[src/rtl/awsf1_pkg.sv]
// Shared types and constants for the SDA AXI4-Lite to MMIO bridge.
// Provides AXI response codes, the bridge FSM state enum and the timeout fill word.
package awsf1_pkg;

  localparam logic [1:0] RESP_OKAY   = 2'b00;
  localparam logic [1:0] RESP_SLVERR = 2'b10;
  localparam logic [1:0] RESP_DECERR = 2'b11;

  localparam logic [31:0] TIMEOUT_FILL = 32'hDEAD_BEEF;

  typedef enum logic [2:0] {
    ST_IDLE,
    ST_WR_REQ,
    ST_WR_RESP,
    ST_RD_REQ,
    ST_RD_WAIT,
    ST_RD_RESP
  } state_e;

endpackage

[src/rtl/awsf1_axil_hold.sv]
// Single-entry holding register with a full flag for one AXI-Lite channel.
// Ports: clk_i, rst_ni, set_i (load data_i), clr_i (empty), full_o, data_o.
module awsf1_axil_hold #(
  parameter int W = 32
) (
  input  logic         clk_i,
  input  logic         rst_ni,
  input  logic         set_i,
  input  logic         clr_i,
  input  logic [W-1:0] data_i,
  output logic         full_o,
  output logic [W-1:0] data_o
);

  logic         full_q;
  logic [W-1:0] data_q;

  // Clear beats set: a beat consumed in the cycle it arrives never fills.
  always_ff @(posedge clk_i or negedge rst_ni) begin
    if (!rst_ni) begin
      full_q <= 1'b0;
      data_q <= '0;
    end else begin
      if (set_i) data_q <= data_i;
      if (clr_i) full_q <= 1'b0;
      else if (set_i) full_q <= 1'b1;
    end
  end

  assign full_o = full_q;
  assign data_o = data_q;

endmodule

[src/rtl/awsf1_sda_axil_bridge.sv]
// AXI4-Lite slave on the shell SDA bus that issues one MMIO request at a time.
// Ports: clk/reset, sda_cl_*/cl_sda_* AXI-Lite, req_* MMIO request, rd_rsp_* read return.
module awsf1_sda_axil_bridge
  import awsf1_pkg::*;
#(
  parameter logic [31:0] ADDR_LIMIT     = 32'h0010_0000,
  parameter int          TIMEOUT_CYCLES = 1024
) (
  input  logic        clk_main_a0,
  input  logic        rst_main_n,
  input  logic        sda_cl_awvalid,
  output logic        cl_sda_awready,
  input  logic [31:0] sda_cl_awaddr,
  input  logic        sda_cl_wvalid,
  output logic        cl_sda_wready,
  input  logic [31:0] sda_cl_wdata,
  input  logic [3:0]  sda_cl_wstrb,
  output logic        cl_sda_bvalid,
  output logic [1:0]  cl_sda_bresp,
  input  logic        sda_cl_bready,
  input  logic        sda_cl_arvalid,
  output logic        cl_sda_arready,
  input  logic [31:0] sda_cl_araddr,
  output logic        cl_sda_rvalid,
  output logic [31:0] cl_sda_rdata,
  output logic [1:0]  cl_sda_rresp,
  input  logic        sda_cl_rready,
  output logic        req_valid,
  input  logic        req_ready,
  output logic        req_write,
  output logic [31:0] req_addr,
  output logic [31:0] req_wdata,
  output logic [3:0]  req_wstrb,
  input  logic        rd_rsp_valid,
  input  logic [31:0] rd_rsp_data
);

  localparam int CW = $clog2(TIMEOUT_CYCLES) + 1;
  localparam logic [CW-1:0] CNT_LAST = CW'(TIMEOUT_CYCLES - 1);

  state_e state_q, state_d;

  logic          live_q;
  logic          last_rd_q;
  logic          seen_q;
  logic [CW-1:0] cnt_q;
  logic [1:0]    bresp_q;
  logic [1:0]    rresp_q;
  logic [31:0]   rdata_q;

  logic        aw_full, w_full, ar_full;
  logic [31:0] aw_addr, ar_addr, w_data;
  logic [3:0]  w_strb;
  logic        aw_clr, ar_clr;

  logic idle;
  logic aw_fire, w_fire, ar_fire;
  logic wr_rdy, rd_rdy;
  logic grant_wr, grant_rd;
  logic wr_dec, rd_dec;
  logic [31:0] wr_addr, rd_addr;

  assign idle = (state_q == ST_IDLE);

  // live_q keeps all readies low through reset and its first cycle out.
  assign cl_sda_awready = live_q & idle & ~aw_full;
  assign cl_sda_wready  = live_q & idle & ~w_full;
  assign cl_sda_arready = live_q & idle & ~aw_full & ~w_full & ~ar_full;

  assign aw_fire = sda_cl_awvalid & cl_sda_awready;
  assign w_fire  = sda_cl_wvalid  & cl_sda_wready;
  assign ar_fire = sda_cl_arvalid & cl_sda_arready;

  awsf1_axil_hold #(.W(32)) u_aw (
    .clk_i  (clk_main_a0),
    .rst_ni (rst_main_n),
    .set_i  (aw_fire),
    .clr_i  (aw_clr),
    .data_i (sda_cl_awaddr),
    .full_o (aw_full),
    .data_o (aw_addr)
  );

  awsf1_axil_hold #(.W(36)) u_w (
    .clk_i  (clk_main_a0),
    .rst_ni (rst_main_n),
    .set_i  (w_fire),
    .clr_i  (aw_clr),
    .data_i ({sda_cl_wstrb, sda_cl_wdata}),
    .full_o (w_full),
    .data_o ({w_strb, w_data})
  );

  awsf1_axil_hold #(.W(32)) u_ar (
    .clk_i  (clk_main_a0),
    .rst_ni (rst_main_n),
    .set_i  (ar_fire),
    .clr_i  (ar_clr),
    .data_i (sda_cl_araddr),
    .full_o (ar_full),
    .data_o (ar_addr)
  );

  // Beats landing this cycle count, so IDLE can dispatch without a bubble.
  assign wr_rdy  = (aw_full | aw_fire) & (w_full | w_fire);
  assign rd_rdy  = ar_full | ar_fire;
  assign wr_addr = aw_full ? aw_addr : sda_cl_awaddr;
  assign rd_addr = ar_full ? ar_addr : sda_cl_araddr;
  assign wr_dec  = (wr_addr >= ADDR_LIMIT);
  assign rd_dec  = (rd_addr >= ADDR_LIMIT);

  // On a tie the side not served last wins; before any grant, write wins.
  assign grant_wr = idle & wr_rdy & (~rd_rdy | ~seen_q | last_rd_q);
  assign grant_rd = idle & rd_rdy & ~grant_wr;

  always_comb begin
    state_d = state_q;
    aw_clr  = 1'b0;
    ar_clr  = 1'b0;
    unique case (state_q)
      ST_IDLE: begin
        if (grant_wr) begin
          state_d = wr_dec ? ST_WR_RESP : ST_WR_REQ;
          aw_clr  = wr_dec;
        end else if (grant_rd) begin
          state_d = rd_dec ? ST_RD_RESP : ST_RD_REQ;
          ar_clr  = rd_dec;
        end
      end
      ST_WR_REQ: begin
        if (req_ready) begin
          state_d = ST_WR_RESP;
          aw_clr  = 1'b1;
        end
      end
      ST_WR_RESP: if (sda_cl_bready) state_d = ST_IDLE;
      ST_RD_REQ: begin
        if (req_ready) begin
          state_d = ST_RD_WAIT;
          ar_clr  = 1'b1;
        end
      end
      ST_RD_WAIT: begin
        if (rd_rsp_valid || cnt_q == CNT_LAST) state_d = ST_RD_RESP;
      end
      ST_RD_RESP: if (sda_cl_rready) state_d = ST_IDLE;
      default: state_d = ST_IDLE;
    endcase
  end

  always_ff @(posedge clk_main_a0 or negedge rst_main_n) begin
    if (!rst_main_n) begin
      state_q   <= ST_IDLE;
      live_q    <= 1'b0;
      last_rd_q <= 1'b0;
      seen_q    <= 1'b0;
      cnt_q     <= '0;
      bresp_q   <= RESP_OKAY;
      rresp_q   <= RESP_OKAY;
      rdata_q   <= '0;
    end else begin
      state_q <= state_d;
      live_q  <= 1'b1;
      if (grant_wr | grant_rd) begin
        seen_q    <= 1'b1;
        last_rd_q <= grant_rd;
      end
      if (grant_wr) bresp_q <= wr_dec ? RESP_DECERR : RESP_OKAY;
      if (grant_rd && rd_dec) begin
        rresp_q <= RESP_DECERR;
        rdata_q <= '0;
      end
      if (state_q == ST_RD_REQ && req_ready) cnt_q <= '0;
      if (state_q == ST_RD_WAIT) begin
        if (rd_rsp_valid) begin
          rdata_q <= rd_rsp_data;
          rresp_q <= RESP_OKAY;
        end else if (cnt_q == CNT_LAST) begin
          rdata_q <= TIMEOUT_FILL;
          rresp_q <= RESP_SLVERR;
        end
        if (cnt_q != {CW{1'b1}}) cnt_q <= cnt_q + 1'b1;
      end
    end
  end

  assign cl_sda_bvalid = (state_q == ST_WR_RESP);
  assign cl_sda_bresp  = bresp_q;
  assign cl_sda_rvalid = (state_q == ST_RD_RESP);
  assign cl_sda_rresp  = rresp_q;
  assign cl_sda_rdata  = rdata_q;

  assign req_valid = (state_q == ST_WR_REQ) | (state_q == ST_RD_REQ);
  assign req_write = (state_q == ST_WR_REQ);
  assign req_addr  = (state_q == ST_WR_REQ) ? aw_addr :
                     (state_q == ST_RD_REQ) ? ar_addr : 32'h0;
  assign req_wdata = (state_q == ST_WR_REQ) ? w_data : 32'h0;
  assign req_wstrb = (state_q == ST_WR_REQ) ? w_strb : 4'h0;

endmodule

[config.mk]
export PLATFORM = asap7
export DESIGN_NAME = awsf1_sda_axil_bridge
export DESIGN_NICKNAME = d
export VERILOG_FILES = /design/src/rtl/awsf1_pkg.sv /design/src/rtl/awsf1_axil_hold.sv /design/src/rtl/awsf1_sda_axil_bridge.sv
export SDC_FILE = /design/constraint.sdc
export NUM_CORES = 1
export LEC_CHECK = 0
export BUFFER_PORTS_ARGS = -buffer_cell BUFx2_ASAP7_75t_R
export CAP_MARGIN = 0
export CORE_MARGIN = 0.75
export CORE_UTILIZATION = 53
export CORNER = BC
export CTS_BUF_LIST = BUFx8_ASAP7_75t_R
export CTS_CLUSTER_SIZE = 16
export DETAILED_ROUTE_END_ITERATION = 7
export PLACE_DENSITY_LB_ADDON = 0.3
export SETUP_SLACK_MARGIN = 30.0
export SLEW_MARGIN = 30
export SYNTH_ARGS = -nofsm -noshare
export SYNTH_HDL_FRONTEND = slang
export SYNTH_HIERARCHICAL = 1
export SYNTH_MINIMUM_KEEP_SIZE = 0
export SYNTH_SLANG_ARGS = --single-unit
[constraint.sdc]
# times in ps, capacitances in fF
create_clock -name clk_main_a0 -period 430 [get_ports clk_main_a0]
set_clock_uncertainty 15 [all_clocks]
set_input_delay 43 -clock clk_main_a0 [delete_from_list [all_inputs] [get_ports clk_main_a0]]
set_output_delay 43 -clock clk_main_a0 [all_outputs]
set_load 3 [all_outputs]
Yosys cells after proc, flatten, opt, wreduce, memory -nomap -nowiden

Cells that the tools add are included.

Output and inout bits: 111
Register bits after elaboration: 156

Add/sub/neg operators: 1
Order comparisons: 2
Multiplexer cells: 40
Equal/unequal tests: 13
Reduce and logical (&&, ||, !) cells: 8
Bitwise gates (word level): 26

Operators by type and width:

| kind                                                                                   | count |
|---|---|
| 32-bit two-way mux                                                                     | 9 |
| 32-bit by 21-bit greater-or-equal comparator with 1-bit output (second input constant) | 2 |
| 11-bit two-way mux                                                                     | 3 |
| 3-bit two-way mux                                                                      | 8 |
| 3-bit one-hot mux with 6 select lines                                                  | 1 |
| 1-bit AND                                                                              | 13 |
| 2-bit two-way mux                                                                      | 6 |
| 11-bit by 1-bit adder with 11-bit output (second input constant)                       | 1 |
| 11-bit by 10-bit == test with 1-bit output (second input constant)                     | 1 |
| 11-bit != test (second input constant)                                                 | 1 |
| 1-bit two-way mux                                                                      | 10 |
| 1-bit OR                                                                               | 7 |
| 3-bit by 2-bit == test with 1-bit output (second input constant)                       | 2 |
| 3-bit == test (second input constant)                                                  | 2 |
| 2-bit != test (second input constant)                                                  | 3 |
| 1-bit NOT                                                                              | 6 |
| 6-bit AND reduction                                                                    | 1 |
| 2-bit nonzero test                                                                     | 3 |
| 4-bit two-way mux                                                                      | 1 |
| 2-bit by 1-bit != test with 1-bit output (second input constant)                       | 2 |
| 1-bit one-hot mux with 2 select lines                                                  | 2 |
| 3-bit by 1-bit == test with 1-bit output (second input constant)                       | 1 |
| 3-bit zero test                                                                        | 1 |
| 3-bit by 1-bit != test with 1-bit output (second input constant)                       | 1 |
| 2 further kinds                                                                        | 3 |

Logic depth before layout (Yosys ltp)

Depth in word-level cells: 18
Depth in mapped cells: 8
Mapped depth without buffers: 7

Modules after synthesis

The synthesis kept the hierarchy.

By module, submodules not included:

| module                     | cells each | area an instance (um^2) | times used | sequential area each (um^2) |
|---|---|---|---|---|
| awsf1_sda_axil_bridge      | 448        | 53.640                  | 1          | 19.712 |
| awsf1_axil_hold (u_ar ...) | 139        | 20.951                  | 2          | 12.510 |
| awsf1_axil_hold (u_w)      | 156        | 24.057                  | 1          | 14.026 |

Worst setup path after synthesis

No wires, ideal clock.

Kind: register to register
Start point: register cnt_q[0]
End point: register rdata_q[19], in the netlist cl_sda_rdata[19]
Buffers on the path: 1
Period minus slack after synthesis: 246.5 ps
Path slack: 183.5 ps
Setup time: 14.8 ps
Arrival time: 216.7 ps
Cell stages (with the launch flop): 7
Path through: DFFASRHQNx1 -> OR4x1 -> OR5x1 -> OAI21x1 -> BUFx2 -> AO21x1 -> OA211x2

Longest elaborated chain between the ends: 4

Ends and longest elaborated chain:

| element                                    | line                         | text |
|---|---|---|
| start: declaration                         | awsf1_sda_axil_bridge.sv:46  | `logic [CW-1:0] cnt_q;` |
| start signal: assignment                   | awsf1_sda_axil_bridge.sv:182 | `if (cnt_q != {CW{1'b1}}) cnt_q <= cnt_q + 1'b1;` |
| 11-bit by 10-bit == test with 1-bit output | awsf1_sda_axil_bridge.sv:178 | `end else if (cnt_q == CNT_LAST) begin` |
| 32-bit two-way mux                         | awsf1_sda_axil_bridge.sv:178 |  |
| 32-bit two-way mux                         | awsf1_sda_axil_bridge.sv:175 | `if (rd_rsp_valid) begin` |
| 32-bit two-way mux                         | awsf1_sda_axil_bridge.sv:174 | `if (state_q == ST_RD_WAIT) begin` |
| end signal: assignment                     | awsf1_sda_axil_bridge.sv:176 | `rdata_q <= rd_rsp_data;` |
| end: declaration                           | awsf1_sda_axil_bridge.sv:49  | `logic [31:0] rdata_q;` |

Every way passes these cells.
A chain may end at the register's enable or synchronous reset.

Final worst setup path

Start point: register state_q[1]
End point: output port req_wdata[17]

Longest elaborated chain between the ends: 2

Ends and longest elaborated chain:

| element                                  | line                         | text |
|---|---|---|
| start: declaration                       | awsf1_sda_axil_bridge.sv:41  | `state_e state_q, state_d;` |
| start signal: assignment                 | awsf1_sda_axil_bridge.sv:162 | `state_q <= state_d;` |
| 3-bit by 1-bit == test with 1-bit output | awsf1_sda_axil_bridge.sv:197 | `assign req_wdata = (state_q == ST_WR_REQ) ? w_data : 32'h0;` |
| 32-bit two-way mux                       | awsf1_sda_axil_bridge.sv:197 |  |
| end: declaration                         | awsf1_sda_axil_bridge.sv:32  | `output logic [31:0] req_wdata,` |

Every way passes these cells.

==> reports/qor.csv <==
stage,metric,value,unit
placement,gp_congestion,0.5695,
layout,stdcell_count,1417,
routing,vias,9064,
layout,drive_gt1_share,50.65,%
critical_path,critPathKind,reg2out,
logic_synthesis,async_flop_share,100.0,%
logic_synthesis,syn_area,119.6,um^2
routing,drc,0,
critical_path,crit_chain,BUFx3 > AND3x1 > AND2x2 > BUFx2,
critical_path,required,372,ps
global_route,grt_pass1_wl,4025,um
logic_synthesis,postSynthAreaPerCell,0.1356,um^2
critical_path,critPathLaunchType,flop,
clocking,clk_pin_slew,17,ps
clocking,cts_max_level,4,
sta,drv_slew,0,
critical_path,cpPeakStageDelay,89,ps
logic_synthesis,synth_top_area_share,49.13,%
logic_synthesis,synth_seq_area_share,49.13,%
global_route,grt_remaining_overflow,0,
floorplanning,die_area,272.9,um^2
sta,period_share,86.92,%
sta,setup_ws,56.23,ps
logic_synthesis,ys_ff_latch,155,
clocking,clkSinkCount,155,
floorplanning,core,222.9,um^2
clocking,cts_buffers,17,
clocking,postCtsSetupBuffers,0,
floorplanning,initial_core_util,53.65,%
layout,area_growth_syn_to_layout,25.40,%
clocking,cts_tree,built,
layout,fin_nets,1435,
floorplanning,pin_count,252,
placement,io_buffer_count,251,
global_route,grt_pass1_vias,8472,
critical_path,cp.arrival,316,ps
logic_synthesis,synth_comb_area_leader,simple AND/OR/NAND/NOR gates,
sta,final_hold_viol_count,0,
pwr,vdd_drop_max,5.447,mV
sta,min_period,373.8,ps
critical_path,crit_fanout,39,
routing,dr_wl_m3,1188,um
logic_synthesis,synth.area.top_cells,"DFFASRHQNx1, AND2x2, AO21x2",
floorplanning,rows,55,
job,cap_violations,0,
clocking,cts_buffer_depth,2,
sta,rsz0062_at_grt,false,
clocking,cts_resized,0,
clocking,insertion_delay,49,ps
logic_synthesis,yosysWarningCount,35,
logic_synthesis,synth_compound_area_share,20.04,%
logic_synthesis,netlist_instances,882,
logic_synthesis,yosys.area_share.xor_xnor,0,%
run_status,status,completed,
logic_synthesis,synth_common_cells,"AND2x2, INVx1, DFFASRHQNx1",
placement,placed_area,143.1,um^2
logic_synthesis,yosysMostFrequentCell,AND2x2,
sta,fmax,2.675,GHz
logic_synthesis,yosysTopAreaCell,DFFASRHQNx1,
logic_synthesis,synth_top_flop_cell,DFFASRHQNx1,
layout,post-route-util,67.28,%
routing,drt-wirelength-per-cell,1.819,um
sta,worst_slew_pin_slew,216.6,ps
layout,fin_area,150.0,um^2
floorplanning,fp.dieW,16.52,um
logic_synthesis,synthSimpleGateAreaFrac,20.15,%
routing,m2_length,927,um
floorplanning,fp.dieH,16.52,um
sta,setup_viol,0,
layout,fillers,1216,
routing,wirelength,2577,um
critical_path,slowest_stage,AND3x1,
sta,final.setup.tns,0,ps
routing,final_antenna_net_count,0,
logic_synthesis,synth_adder_area_share,0,%
global_route,grt_max_degree,86,
sta,maxSlewHeadroom,32.31,%
placement,dpl.cell_count,1350,
pwr,cellLeakagePower,74.98,nW
min_path,min_path_type,in2reg,
logic_synthesis,yosysUniqueCellTypes,37,
routing,wl_m4,349,um
layout,n_antenna_cell,0,
pwr,power.density,18610,nW/um^2
placement,dp_hpwl,1864,um
routing,drt_iter0_drc,211,
routing,routed_via_density,6.397,
critical_path,critPathCaptureType,primary output,
placement,preCtsSetupSlack,109.6,ps
routing,first_pass_iters,4,
global_route,grt_use_total,11.46,%
clocking,ctsRootBufferMaster,BUFx8,
==> power breakdown <==
part / switching [mW] / total [mW] / internal (mW)
combinational: 0.680 / 1.39 / 0.705
clock: 0.216 / 0.424 / 0.207
sequential: 0.0975 / 0.982 / 0.885
total: 0.994 / 2.79 / 1.80
==> layout make-up <==
class                   count  area (um^2)  area share (%)
flip-flops and latches    155        58.76           39.18
inverters                 168        7.450           4.967
clock inverters            14        1.166          0.7777
repair buffers            291        21.36           14.24
tie cells                 156        6.823           4.549
well taps                 110        3.208           2.139
multi-input cells         505        48.07           32.05
clock buffers              18        3.149           2.100
==> cells in the final DEF (no fill, tap or decap), types with 6 or more instances in the layout <==
cell type    Yosys  layout
BUFx2           31     285
AND2x2         210     210
INVx1          165     166
TIEHIx1          4     156
DFFASRHQNx1    155     155
AO21x2          90      90
AO21x1          85      85
OA211x2         25      25
BUFx8            0      18
AND3x1          17      17
OR4x1           17      17
NAND2x1          8       8
AO32x1           8       8
OR3x1            6       6
OAI21x1          6       6
INVx3            2       6
==> worst paths after layout <==
kind,start,end,slack [ps],depth (start not counted)
min in group asynchronous,rst_main_n,cl_sda_rdata[29]$_DFF_PN0_,6,4
min,sda_cl_araddr[13],u_ar/data_o[13]$_DFFE_PN0P_,2,3
max,state_q[1]$_DFFE_PN0P_,req_wdata[17],56,4
max reg2reg,state_q[1]$_DFFE_PN0P_,u_aw/data_o[27]$_DFFE_PN0P_,100,4
min reg2reg,u_w/full_o$_DFFE_PN0P_,u_w/full_o$_DFFE_PN0P_,26,1
max in group asynchronous,rst_main_n,u_w/data_o[30]$_DFFE_PN0P_,314,4
==> worst max-delay path, delay by kind of cell (launching register included) <==
kind                   cells  cell delay [ps]
AND/OR/NAND/NOR            2              121
flip-flops                 1               76
buffers and inverters      2               56
==> state kept, by name, indices dropped and copies added (netlist names) <==
| register | count |
|---|---|
| last_rd_q | 1 |
| seen_q | 1 |
| u_aw/data_o | 32 |
| u_aw/full_o | 1 |
| u_w/data_o | 36 |
| u_ar/data_o | 32 |
| live_q | 1 |
| cl_sda_bresp | 1 |
| cl_sda_rdata | 32 |
| state_q | 3 |
| cnt_q | 11 |
| u_w/full_o | 1 |
| u_ar/full_o | 1 |
| cl_sda_rresp | 2 |
==> stage by stage <==
stage | hold slack [ps] | power, mW
4_1_cts | 2.138 | 2.793
5_1_grt | 0.2560 | 2.881
3_5_place_dp | 23.84 | 2.365
6_report | 1.923 | 2.791
2_1_floorplan | 11.10 | 2.122
3_3_place_gp | 23.78 | 2.353
==> routing by layer <==
| metal | GRT usage, % | part of all wire [%] |
|---|---|---|
| M3 | 22.17 | 46 |
| M6 | 0 | 0 |
| M2 | 27.95 | 36 |
| M4 | 3.530 | 14 |
| M7 | 0 | 0 |
| M5 | 2.916 | 4.3 |
==> logic make-up (layout without fill, tap and decap cells) <==
| kind of cell | Yosys count | count (layout) |
|---|---|---|
| buf+inv | 218 | 491 |
| flops | 155 | 155 |
| compound gates | 234 | 234 |
| simple gates | 271 | 271 |
| other cells | 4 | 156 |
==> what timing repair did <==
item / in CTS / in global routing
hold buffers: 35 / 0
hold endpoints to repair: 37 / 0
endpoints found under the setup margin: 0 / 0
No activity file was read; power rests on OpenSTA's default activity.
